==> src/rtl/wb_port_arbiter.sv <==
// wb_port_arbiter: shares the register-file write port between pipeline writeback and queued LLU results,
// forcing a one-cycle MEM/WB stall when a queued LLU result has been blocked for STARVE_LIMIT cycles.
module wb_port_arbiter #(
    parameter int XLEN         = 32,
    parameter int DEPTH        = 2,
    parameter int STARVE_LIMIT = 4
) (
    input  logic                     clk,
    input  logic                     rst,
    input  logic                     pipe_we_i,
    input  logic [4:0]               pipe_rd_i,
    input  logic [XLEN-1:0]          pipe_data_i,
    input  logic                     llu_valid_i,
    output logic                     llu_ready_o,
    input  logic [4:0]               llu_rd_i,
    input  logic [XLEN-1:0]          llu_data_i,
    output logic                     stall_o,
    output logic                     rf_we_o,
    output logic [4:0]               rf_waddr_o,
    output logic [XLEN-1:0]          rf_wdata_o,
    output logic                     llu_pending_o,
    output logic [$clog2(DEPTH):0]   count_o
);
    localparam int AW = $clog2(DEPTH);
    localparam int CW = AW + 1;
    localparam int SW = $clog2(STARVE_LIMIT + 1);
    localparam logic [CW-1:0] FULL  = CW'(DEPTH);
    localparam logic [SW-1:0] LIMIT = SW'(STARVE_LIMIT);

    logic [4:0]      q_rd   [DEPTH];
    logic [XLEN-1:0] q_data [DEPTH];
    logic [AW-1:0]   wr_ptr, rd_ptr;
    logic [CW-1:0]   count;
    logic [SW-1:0]   starve_cnt;
    logic            empty, pipe_req, forced, pop, push;

    always_comb begin
        empty    = count == '0;
        pipe_req = pipe_we_i && pipe_rd_i != 5'd0;
        forced   = pipe_req && !empty && starve_cnt == LIMIT;
        pop      = !empty && (forced || !pipe_req);
        push     = llu_valid_i && llu_ready_o;
    end

    // A full FIFO refuses a push even when it pops that cycle, keeping ready off the pop path.
    assign llu_ready_o   = count != FULL;
    assign llu_pending_o = !empty;
    assign count_o       = count;
    assign stall_o       = forced;
    assign rf_we_o       = pop ? q_rd[rd_ptr] != 5'd0 : pipe_req;
    assign rf_waddr_o    = pop ? q_rd[rd_ptr] : pipe_rd_i;
    assign rf_wdata_o    = pop ? q_data[rd_ptr] : pipe_data_i;

    always_ff @(posedge clk or negedge rst) begin
        if (!rst) begin
            wr_ptr     <= '0;
            rd_ptr     <= '0;
            count      <= '0;
            starve_cnt <= '0;
        end else begin
            if (push) wr_ptr <= wr_ptr + AW'(1);
            if (pop) rd_ptr <= rd_ptr + AW'(1);
            if (push != pop) count <= push ? count + CW'(1) : count - CW'(1);
            starve_cnt <= (empty || pop) ? '0 : (starve_cnt == LIMIT ? LIMIT : starve_cnt + SW'(1));
        end
    end

    always_ff @(posedge clk) begin
        if (push) begin
            q_rd[wr_ptr]   <= llu_rd_i;
            q_data[wr_ptr] <= llu_data_i;
        end
    end
endmodule

==> config.mk <==
export PLATFORM = ihp-sg13g2
export DESIGN_NAME = wb_port_arbiter
export DESIGN_NICKNAME = d
export VERILOG_FILES = /design/src/rtl/wb_port_arbiter.sv
export SDC_FILE = /design/constraint.sdc
export NUM_CORES = 1
export LEC_CHECK = 0
export BUFFER_PORTS_ARGS = -buffer_cell sg13g2_buf_2
export CAP_MARGIN = 15
export CORE_MARGIN = 20
export CORE_UTILIZATION = 40
export CTS_CLUSTER_DIAMETER = 100
export DETAILED_ROUTE_END_ITERATION = 6
export GPL_ROUTABILITY_DRIVEN = 1
export SYNTH_ARGS = -nofsm -noshare
export SYNTH_HDL_FRONTEND = slang
export SYNTH_SLANG_ARGS = --single-unit
export TNS_END_PERCENT = 100
==> constraint.sdc <==
create_clock -name clk -period 2.7 [get_ports clk]
set_clock_uncertainty 0.1 [all_clocks]
set_input_delay 0.135 -clock clk [delete_from_list [all_inputs] [get_ports clk]]
set_output_delay 0.135 -clock clk [all_outputs]
set_load 0.1 [all_outputs]
==> results.yml, run 1 <==
clock_network:
  cts_root_buffer: "buf_4"
  post-cts-setup-buffers: 0
  clock_sinks: 81
  cts_tree: "done"
  clk_latency_ns: 0.33
  clk_pin_slew_ns: 0.04
  h-tree-depth: 4
  cts_buffers: 17
  max-clock-path-buffers: 2
logic_synthesis:
  synth-simple-area-share_pct: 3.07
  yosys.area.top_type: "dfrbpq_1"
  synth_comb_area_leader: "multiplexers"
  synthMuxAreaShare_pct: 37.2
  synth_area_leaders: "dfrbpq_1, mux2_1, buf_2, buf_8, nor2_1"
  synthDistinctLibCells: 24
  ys_warn_count: 1
  synth_compound_area_share_pct: 1.32
  ys_seq_area_share_pct: 54.6
  synth_top_area_share_pct: 54.6
  post_synth.cell_area_avg_um2: 24.9
  syn-cell-area_um2: 7270
  synth-seq-cells: 81
  post_synth_xor_area_fraction_pct: 0.599
  synth_cells: 292
layout:
  layout.nets: 627
  drive_above_1_share_pct: 25.1
  syn2layout_area_growth_pct: 37.2
  antenna_cells: 0
global_routing:
  grt_max_degree: 17
  grt_pass1_wl_mm: 21.7
  antenna_found_initial: 0
  grt_pass1_vias: 3183
  grt-ovfl-total: 0
  grt_use_total_pct: 6.36
sta:
  finalSetupViolCount: 0
  max_slew.worst_pin.slew_ns: 0.380
  slew_headroom_pct: 84.8
  setup_tns_ns: 0
  drv_fanout: 1
  max_freq_ghz: 0.450
  rsz0062_at_grt: "no"
  hold_viol: 0
  period_needed_ns: 2.22
  finalCritPeriodShare_pct: 82.3
  drv_slew: 0
critical_path:
  arrival_ns: 1.99
  crit_required_ns: 2.47
  path_delay_family: "buffers and inverters"
  critPathMostFrequentCell: "buf_2"
  r2r-start: "count_o[0]"
  worstPathMaxFanout: 8
  cp-startpoint: "starve_cnt[2]"
  critPathKind: "flop to output port"
  crit_path_top_delay_cell: "buf_1"
  crit_buf_inv: 3
  start_kind: "flop"
  cp_slowest_stage_delay_ns: 0.25
  crit_chain: "nor2b_1 -> a221oi_1 -> nor2_2 -> buf_1 -> buf_2 -> mux2_1 -> buf_2"
  end_kind: "output port"
floorplan:
  die_height_um: 175
  die_x_um: 175
  fp-row-count: 34
  dieArea_um2: 30600
  tapCellCount: 0
  start_util_pct: 42.1
  core_area_um2: 17300
  ioPinCount: 121
routing:
  wire_per_inst_um: 25.1
  dr.pass1.iters: 4
  drt_first_iter_violations: 109
  drc_errors: 0
  viasPerCell: 5.00
  antenna_left: 0
  num_vias: 2810
  wirelength_mm: 14.1
placement:
  port_buffers: 120
  gp_congestion: 0.562
  dp_hpwl_mm: 11.1
run:
  max_cap_viol_count: 0
power:
  p_sw_share_pct: 31.5
  ir_worst_vdd_mv: 5.19
  p_per_area_nw_per_um2: 565
  sequentialPowerShare_pct: 46.5
  share_comb_of_total_power_pct: 39.6
  leakage_nw: 529
  fin_total_pwr_mw: 5.64
  p_sw_mw: 1.78
  p_int_mw: 3.86
  clkPwrFrac_pct: 13.9
min_path:
  hold_class: "input port to flop"
  min-delay-start: "pipe_we_i"
outcome:
  violations: "fanout limit"
  status: "finished with violations"
[power groups by stage]
| stage | registers [mW] | clock network [mW] | logic (mW) |
|---|---|---|---|
| 2_1_floorplan | 2.59 | 0 | 1.84 |
| 5_1_grt | 2.67 | 0.843 | 2.38 |
| 3_3_place_gp | 2.63 | 0 | 2.20 |
| 4_1_cts | 2.63 | 0.804 | 2.26 |
| 3_5_place_dp | 2.64 | 0 | 2.21 |
| 6_report | 2.62 | 0.785 | 2.23 |
[worst register-to-register path, stage delays in order, from the launching register on]
cell and delay (ns):
dfrbpq_1 0.24, nand2b_1 0.16, nand3_1 0.36, buf_2 0.25, buf_1 0.21, mux2_1 0.18
[layout make-up]
| cell class | instances | area (um2) |
|---|---|---|
| sequential | 81 | 3970 |
| inverter | 6 | 32.7 |
| clock buffer | 17 | 392 |
| fill | 892 | 7300 |
| clock inverter | 15 | 81.6 |
| tie | 74 | 537 |
| timing repair buffer | 182 | 1900 |
| multi-input combinational | 187 | 3070 |
[repair_timing]
action                     4_1_cts  5_1_grt
resized for setup                0        0
hold endpoints to repair        84        0
setup endpoints to repair        0        0
hold buffers                    39        0
[state kept, by name, indices dropped and copies added (netlist names)]
register and cells:
q_data 64, q_rd 10, starve_cnt 3, rd_ptr 1, count_o 2, wr_ptr 1
[cell usage in the layout (no fill, tap or decap), types with 5 or more instances in the layout]
cell,n
inv_1,21
nand2_1,5
buf_1,20
mux2_1,149
dlygate4sd3_1,39
nor2_1,6
tiehi,74
dfrbpq_1,81
buf_2,123
buf_8,16
[final timing paths]
kind,endpoint,slack [ns],cells after the start
setup / recovery,rf_wdata_o[30],0.48,7
hold / removal,count_o[1],0.05,4
setup reg to reg,q_data[1][29],1.09,5
hold reg to reg,wr_ptr,0.19,1
max in group asynchronous,rd_ptr,2.17,2
min in group asynchronous,starve_cnt[2],0.31,2
[kinds of logic (layout without fill, tap and decap cells)]
family          count (synthesis)  count (layout)
compound gates                  9               9
flops                          81              81
xor+xnor                        3               3
other cells                     1              74
buf+inv                        23             220
mux                           149             149
simple gates                   26              26
[stage by stage]
stage          area (um2)  setup WS (ns)  cells  hold slack, ns  utilization, %
3_5_place_dp         8870          0.681    491           0.185            51.3
4_1_cts              9980          0.412    562          0.0392            57.8
2_1_floorplan        7800          0.612    365           0.132               -
5_1_grt              9980          0.269    562          0.0440            57.8
3_3_place_gp         8870          0.771    491           0.182            51.3
6_report             9980          0.478    562          0.0482            57.8
[routing by layer]
layer | part of all wire, % | GRT usage [%] | vias up | wire (um)
Metal1 | - | - | 1565 | -
Metal2 | 55 | 15.9 | 1237 | 7730
Metal3 | 45 | 10.2 | 8 | 6290
Metal4 | 0.45 | 0 | 0 | 63
Metal5 | 0 | 0 | - | 0
[cells in the mapped netlist, drive strengths merged]
library cell	n
nand2	5
and2	1
tiehi	1
mux2	149
a21o	2
dfrbpq	81
a221oi	1
o21ai	3
a22oi	1
buf	17
nor3	3
nor2b	3
nor4	3
nor2	7
nand2b	3
a21oi	2
xnor2	2
xor2	1
inv	6
nand3	1
No activity file was read; power rests on OpenSTA's default activity.
==> inputs of run 2 (changes only) <==
Settings changed: ABC_AREA set to 1, PLACE_DENSITY set to 0.66.
Clock period 2.7 ns to 1.9 ns, I/O delays scaled along.
==> results.yml, run 2 <==
layout:
  drive_above_1_share_pct: 20.4
  layout.nets: 840
  syn2layout_area_growth_pct: 35.3
  reg_top3: "q_data: 64 flops, q_rd: 10 flops, starve_cnt: 3 flops"
  antenna_cells: 0
  largest_register_ffs: 64
  regMostFlops: "q_data"
  layout_commonest_cell: "o21ai_1"
  final_cell_mix: "o21ai_1, nand2_1, buf_2"
sta:
  max_slew.worst_pin.slew_ns: 0.227
  max_freq_ghz: 0.568
  rsz0062_at_grt: "no"
  hold_viol: 0
  slew_headroom_pct: 91.0
  finalCritPeriodShare_pct: 92.7
  period_needed_ns: 1.76
  drv_fanout: 1
  setup_tns_ns: 0
  drv_slew: 0
  finalSetupViolCount: 0
critical_path:
  critPathKind: "flop to output port"
  cp_slowest_stage_delay_ns: 0.22
  cp-startpoint: "starve_cnt[0]"
  crit_chain: "nor2_2 -> nand2_2 -> inv_1 -> o21ai_1 -> buf_2 -> buf_1 -> buf_1 -> nand2_1 -> o21ai_1 -> buf_4"
  crit_buf_inv: 5
  cp.depth: 10
  path_delay_family: "buffers and inverters"
  start_kind: "flop"
  reg2reg_slack_ns: 0.63
  worstPathMaxFanout: 7
  arrival_ns: 1.57
  crit_required_ns: 1.70
  rr_endpoint: "q_data[0][5]"
  crit_path_top_delay_cell: "dfrbpq_1"
  crit_path_end: "rf_wdata_o[18]"
  end_kind: "output port"
  r2r-start: "count_o[0]"
  rr_worst_depth: 8
routing:
  metal3_length_mm: 6.52
  wire_per_inst_um: 20.0
  num_vias: 3794
  drt_first_iter_violations: 136
  antenna_left: 0
  dr.pass1.iters: 4
  metal4_length_um: 168
  wirelength_mm: 15.5
  drc_errors: 0
  wl_metal2_mm: 8.78
  viasPerCell: 4.90
run:
  max_cap_viol_count: 0
placement:
  dp_hpwl_mm: 12.4
  port_buffers: 120
  gp_congestion: 0.538
clock_network:
  post-cts-setup-buffers: 0
  cts_root_buffer: "buf_4"
  clock_sinks: 81
  cts_buffers: 17
  cts_tree: "done"
  clk_latency_ns: 0.33
  max-clock-path-buffers: 2
  h-tree-depth: 4
  clk_pin_slew_ns: 0.03
logic_synthesis:
  synth_cells: 491
  synthDistinctLibCells: 24
  synth-main-ff-cell: "dfrbpq_1"
  yosysMostFrequentCell: "o21ai_1"
  post_synth.cell_area_avg_um2: 15.5
  syn-cell-area_um2: 7600
  synth_top_area_share_pct: 52.2
  yosys.area.top_type: "dfrbpq_1"
  synthTopCellsByCount: "o21ai_1, nand2_1, dfrbpq_1, inv_1, nand2b_1"
  ys_seq_area_share_pct: 52.2
  ys_warn_count: 1
  synth_area_leaders: "dfrbpq_1, o21ai_1, nand2_1, nand2b_1, buf_8"
  synth-seq-cells: 81
floorplan:
  die_x_um: 178
  start_util_pct: 41.8
  core_area_um2: 18200
  tapCellCount: 0
  ioPinCount: 121
  die_height_um: 178
  fp-row-count: 35
  dieArea_um2: 31600
power:
  leakage_nw: 551
  p_per_area_nw_per_um2: 816
  ir_worst_vdd_mv: 14.5
  fin_total_pwr_mw: 8.39
global_routing:
  grt-ovfl-total: 0
  grt_pass1_vias: 3960
  grt_pass1_wl_mm: 24.3
  grt_max_degree: 17
  grt_use_total_pct: 6.71
  antenna_found_initial: 0
outcome:
  violations: "fanout limit"
  status: "finished with violations"
min_path:
  hold_class: "input port to flop"
## run 2: cells by family (layout without fill, tap and decap cells)
| logic type | after synthesis | in the layout | share of synthesized area [%] |
|---|---|---|---|
| DFF | 81 | 81 | 52.2 |
| xor gates and xnor gates | 3 | 3 | 0.573 |
| AOI/OAI and AO/OA | 150 | 150 | 18.0 |
| buffers and inverters | 74 | 285 | 9.57 |
| and+or+nand+nor | 178 | 178 | 18.6 |
| muxes | 4 | 4 | 0.955 |
| other | 1 | 74 | 0.0955 |
## run 2: per-stage QoR
stage	utilization [%]	hold slack, ns	std cells	setup WS [ns]	instance area (um2)
detailed placement	50.3	0.180	703	0.464	9130
finish	56.6	0.0862	775	0.139	10300
global route	56.6	0.0970	775	0.000599	10300
CTS	56.5	0.0656	775	0.106	10300
global placement	50.3	0.176	703	0.513	9130
floorplan	-	0.0920	564	0.0373	8150
## run 2: worst min path at each step
stage	slack (ns)	to	depth (start not counted)	startpoint
6_report	0.09	starve_cnt[1]	7	pipe_rd_i[0]
5_1_grt	0.1	starve_cnt[2]	6	pipe_rd_i[2]
4_1_cts	0.07	starve_cnt[1]	7	pipe_rd_i[0]
3_5_place_dp	0.18	q_data[0][23]	2	q_data[0][23]
3_3_place_gp	0.18	q_data[0][15]	2	q_data[0][15]
2_1_floorplan	0.09	rd_ptr	0	rst
## run 2: metal layers
layer	share of wire [%]	global-route usage [%]	vias to the layer above
Metal4	1.1	0.0866	0
Metal5	0	0	-
Metal2	57	17.5	1619
Metal3	42	10.1	36
Metal1	-	-	2139
## run 2: power by group
group          switching (mW)  total [mW]  internal [mW]
clock network           0.465        1.12          0.659
logic                    2.57        3.60           1.04
registers               0.265        3.67           3.40
## run 2: cell type report
cell class,instances,area [um2]
clock buffer,17,392
clock inverter,15,81.6
fill,1052,7880
inverter,43,245
multi-input combinational,335,2910
sequential,81,3970
tie,74,537
timing repair buffer,210,2150
## run 2: what timing repair did
item                                   4_1_cts  5_1_grt
setup endpoints to repair                    0        4
endpoints found under the hold margin       87        0
hold buffers                                40        0
gates resized for setup                      0        4
## run 2: tightest hold or removal path: stages
cell     delay (ns)
buf_2          0.06
inv_1          0.04
nand2_1        0.05
nor2b_1        0.06
nor2b_1        0.07
nand2_2        0.06
nor2b_1        0.04
==> inputs of run 3 (changes only) <==
Settings changed: CORE_UTILIZATION 40 to 49, PLACE_DENSITY 0.66 to 0.79.
==> results.yml, run 3 (synthesized netlist as in run 2, its figures left out) <==
outcome:
  status: "finished with violations"
  violations: "fanout limit"
global_routing:
  use_metal4_pct: 0
  busiest_layer: "Metal2"
  grt_pass1_vias: 4073
  grt-ovfl-total: 0
  metal3_usage_pct: 11.7
  grt_pass1_wl_mm: 25.2
  metal2_usage_pct: 21.9
  antenna_found_initial: 0
  grt_use_total_pct: 8.10
  grt_max_degree: 17
sta:
  hold_viol: 0
  max_slew.worst_pin.slew_ns: 0.247
  slew_headroom_pct: 90.2
  drv_slew: 0
  drv_fanout: 1
  period_needed_ns: 1.76
  fin_ws_ns: 0.139
  finalCritPeriodShare_pct: 92.7
  finalSetupViolCount: 0
  max_freq_ghz: 0.568
placement:
  dp_hpwl_mm: 12.2
  gp_congestion: 0.525
  port_buffers: 120
  place_area_um2: 9140
  dpl_worst_slack_ns: 0.309
  dp.cells: 702
routing:
  drc_errors: 0
  num_vias: 3927
  antenna_left: 0
  wire_per_inst_um: 20.5
  wirelength_mm: 15.8
  wl_metal2_mm: 9.38
  metal4_length_um: 298
  drt_first_iter_violations: 205
  dr.pass1.iters: 4
  viasPerCell: 5.07
  metal3_length_mm: 6.16
layout:
  drive_above_1_share_pct: 21.1
  num-fill-cells: 721
  final_cell_mix: "o21ai_1, nand2_1, buf_2"
  largest_register_ffs: 64
  syn2layout_area_growth_pct: 37.1
  antenna_cells: 0
  regMostFlops: "q_data"
  fin_area_um2: 10400
  reg_top3: "q_data: 64 flops, q_rd: 10 flops, starve_cnt: 3 flops"
  layout_commonest_cell: "o21ai_1"
  layout.nets: 839
  layout.cells.non_filler: 774
run:
  max_cap_viol_count: 0
critical_path:
  start_kind: "flop"
  critPathKind: "flop to output port"
  end_kind: "output port"
  arrival_ns: 1.57
  worstPathMaxFanout: 7
  crit_required_ns: 1.70
floorplan:
  die_x_um: 165
  fp-row-count: 32
  core_area_um2: 15000
  tapCellCount: 0
  start_util_pct: 50.5
  ioPinCount: 121
  die_height_um: 165
  dieArea_um2: 27100
clock_network:
  clk_pin_slew_ns: 0.03
  clk_latency_ns: 0.33
  cts_buffers: 17
  post-cts-setup-buffers: 0
  max-clock-path-buffers: 2
  h-tree-depth: 4
  cts_tree: "done"
  clock_sinks: 81
  cts_root_buffer: "buf_4"
power:
  p_per_area_nw_per_um2: 822
  ir_worst_vdd_mv: 24.5
  fin_total_pwr_mw: 8.56
  leakage_nw: 367
min_path:
  hold_class: "input port to flop"
-- run 3: changes by cell type in the layout (fill, tap and decap cells not counted) --
| cell | before | now |
|---|---|---|
| buf_1 | 47 | 41 |
| buf_2 | 118 | 111 |
| buf_4 | 5 | 12 |
| buf_16 | 0 | 1 |
| buf_8 | 17 | 21 |
-- run 3: cell type report --
class                   instances  area [um2]  area share, %
repair buffers                209        2280           21.9
multi-input cells             335        2910           27.9
inverters                      43         245           2.35
flip-flops and latches         81        3970           38.1
clock inverters                15        81.6          0.784
tie cells                      74         537           5.16
clock buffers                  17         392           3.76
-- run 3: routing by layer --
metal   part of all wire [%]  vias up
Metal5                     0        -
Metal1                     -     2130
Metal2                    59     1740
Metal3                    39       57
Metal4                   1.9        0
-- run 3: critical path: stages, from the launching register on --
cell and delay [ns]:
dfrbpq_1 0.22, nor2_2 0.05, nand2_2 0.05, inv_1 0.05, o21ai_1 0.12, buf_2 0.14, buf_2 0.13, buf_2 0.13
nand2_1 0.08, o21ai_1 0.06, buf_4 0.20
-- run 3: power breakdown --
| group | total [mW] | switching (mW) | internal, mW |
|---|---|---|---|
| registers | 3.68 | 0.277 | 3.40 |
| clock network | 1.12 | 0.464 | 0.658 |
| logic | 3.76 | 2.61 | 1.15 |
| total | 8.56 | 3.35 | 5.21 |
-- run 3: stage by stage --
step	TNS, ns	hold slack, ns	utilization, %
final	0	0.0820	69.3
after global routing	-0.0227	0.0648	69.3
after detailed placement	0	0.179	60.8
after floorplan	0	0.0920	-
after CTS	0	0.0576	68.6
after global placement	0	0.175	60.8
-- run 3: timing repair --
action | 4_1_cts | 5_1_grt
gates resized for setup | 8 | 20
endpoints found under the hold margin | 87 | 0
pin swaps | 0 | 0
cloned | 0 | 0
hold buffers | 40 | 0
setup endpoints to repair | 7 | 20
-- run 3: final timing paths --
path	cells past startpoint	end	slack (ns)	from
worst max-delay path	10	rf_wdata_o[10]	0.14	starve_cnt[0]
worst min-delay path	7	starve_cnt[1]	0.08	pipe_rd_i[0]
worst max register to register	10	q_data[0][19]	0.56	count_o[0]
worst min register to register	2	q_data[0][13]	0.19	q_data[0][13]
max in group asynchronous	2	starve_cnt[1]	1.40	rst
min in group asynchronous	2	count_o[0]	0.28	rst
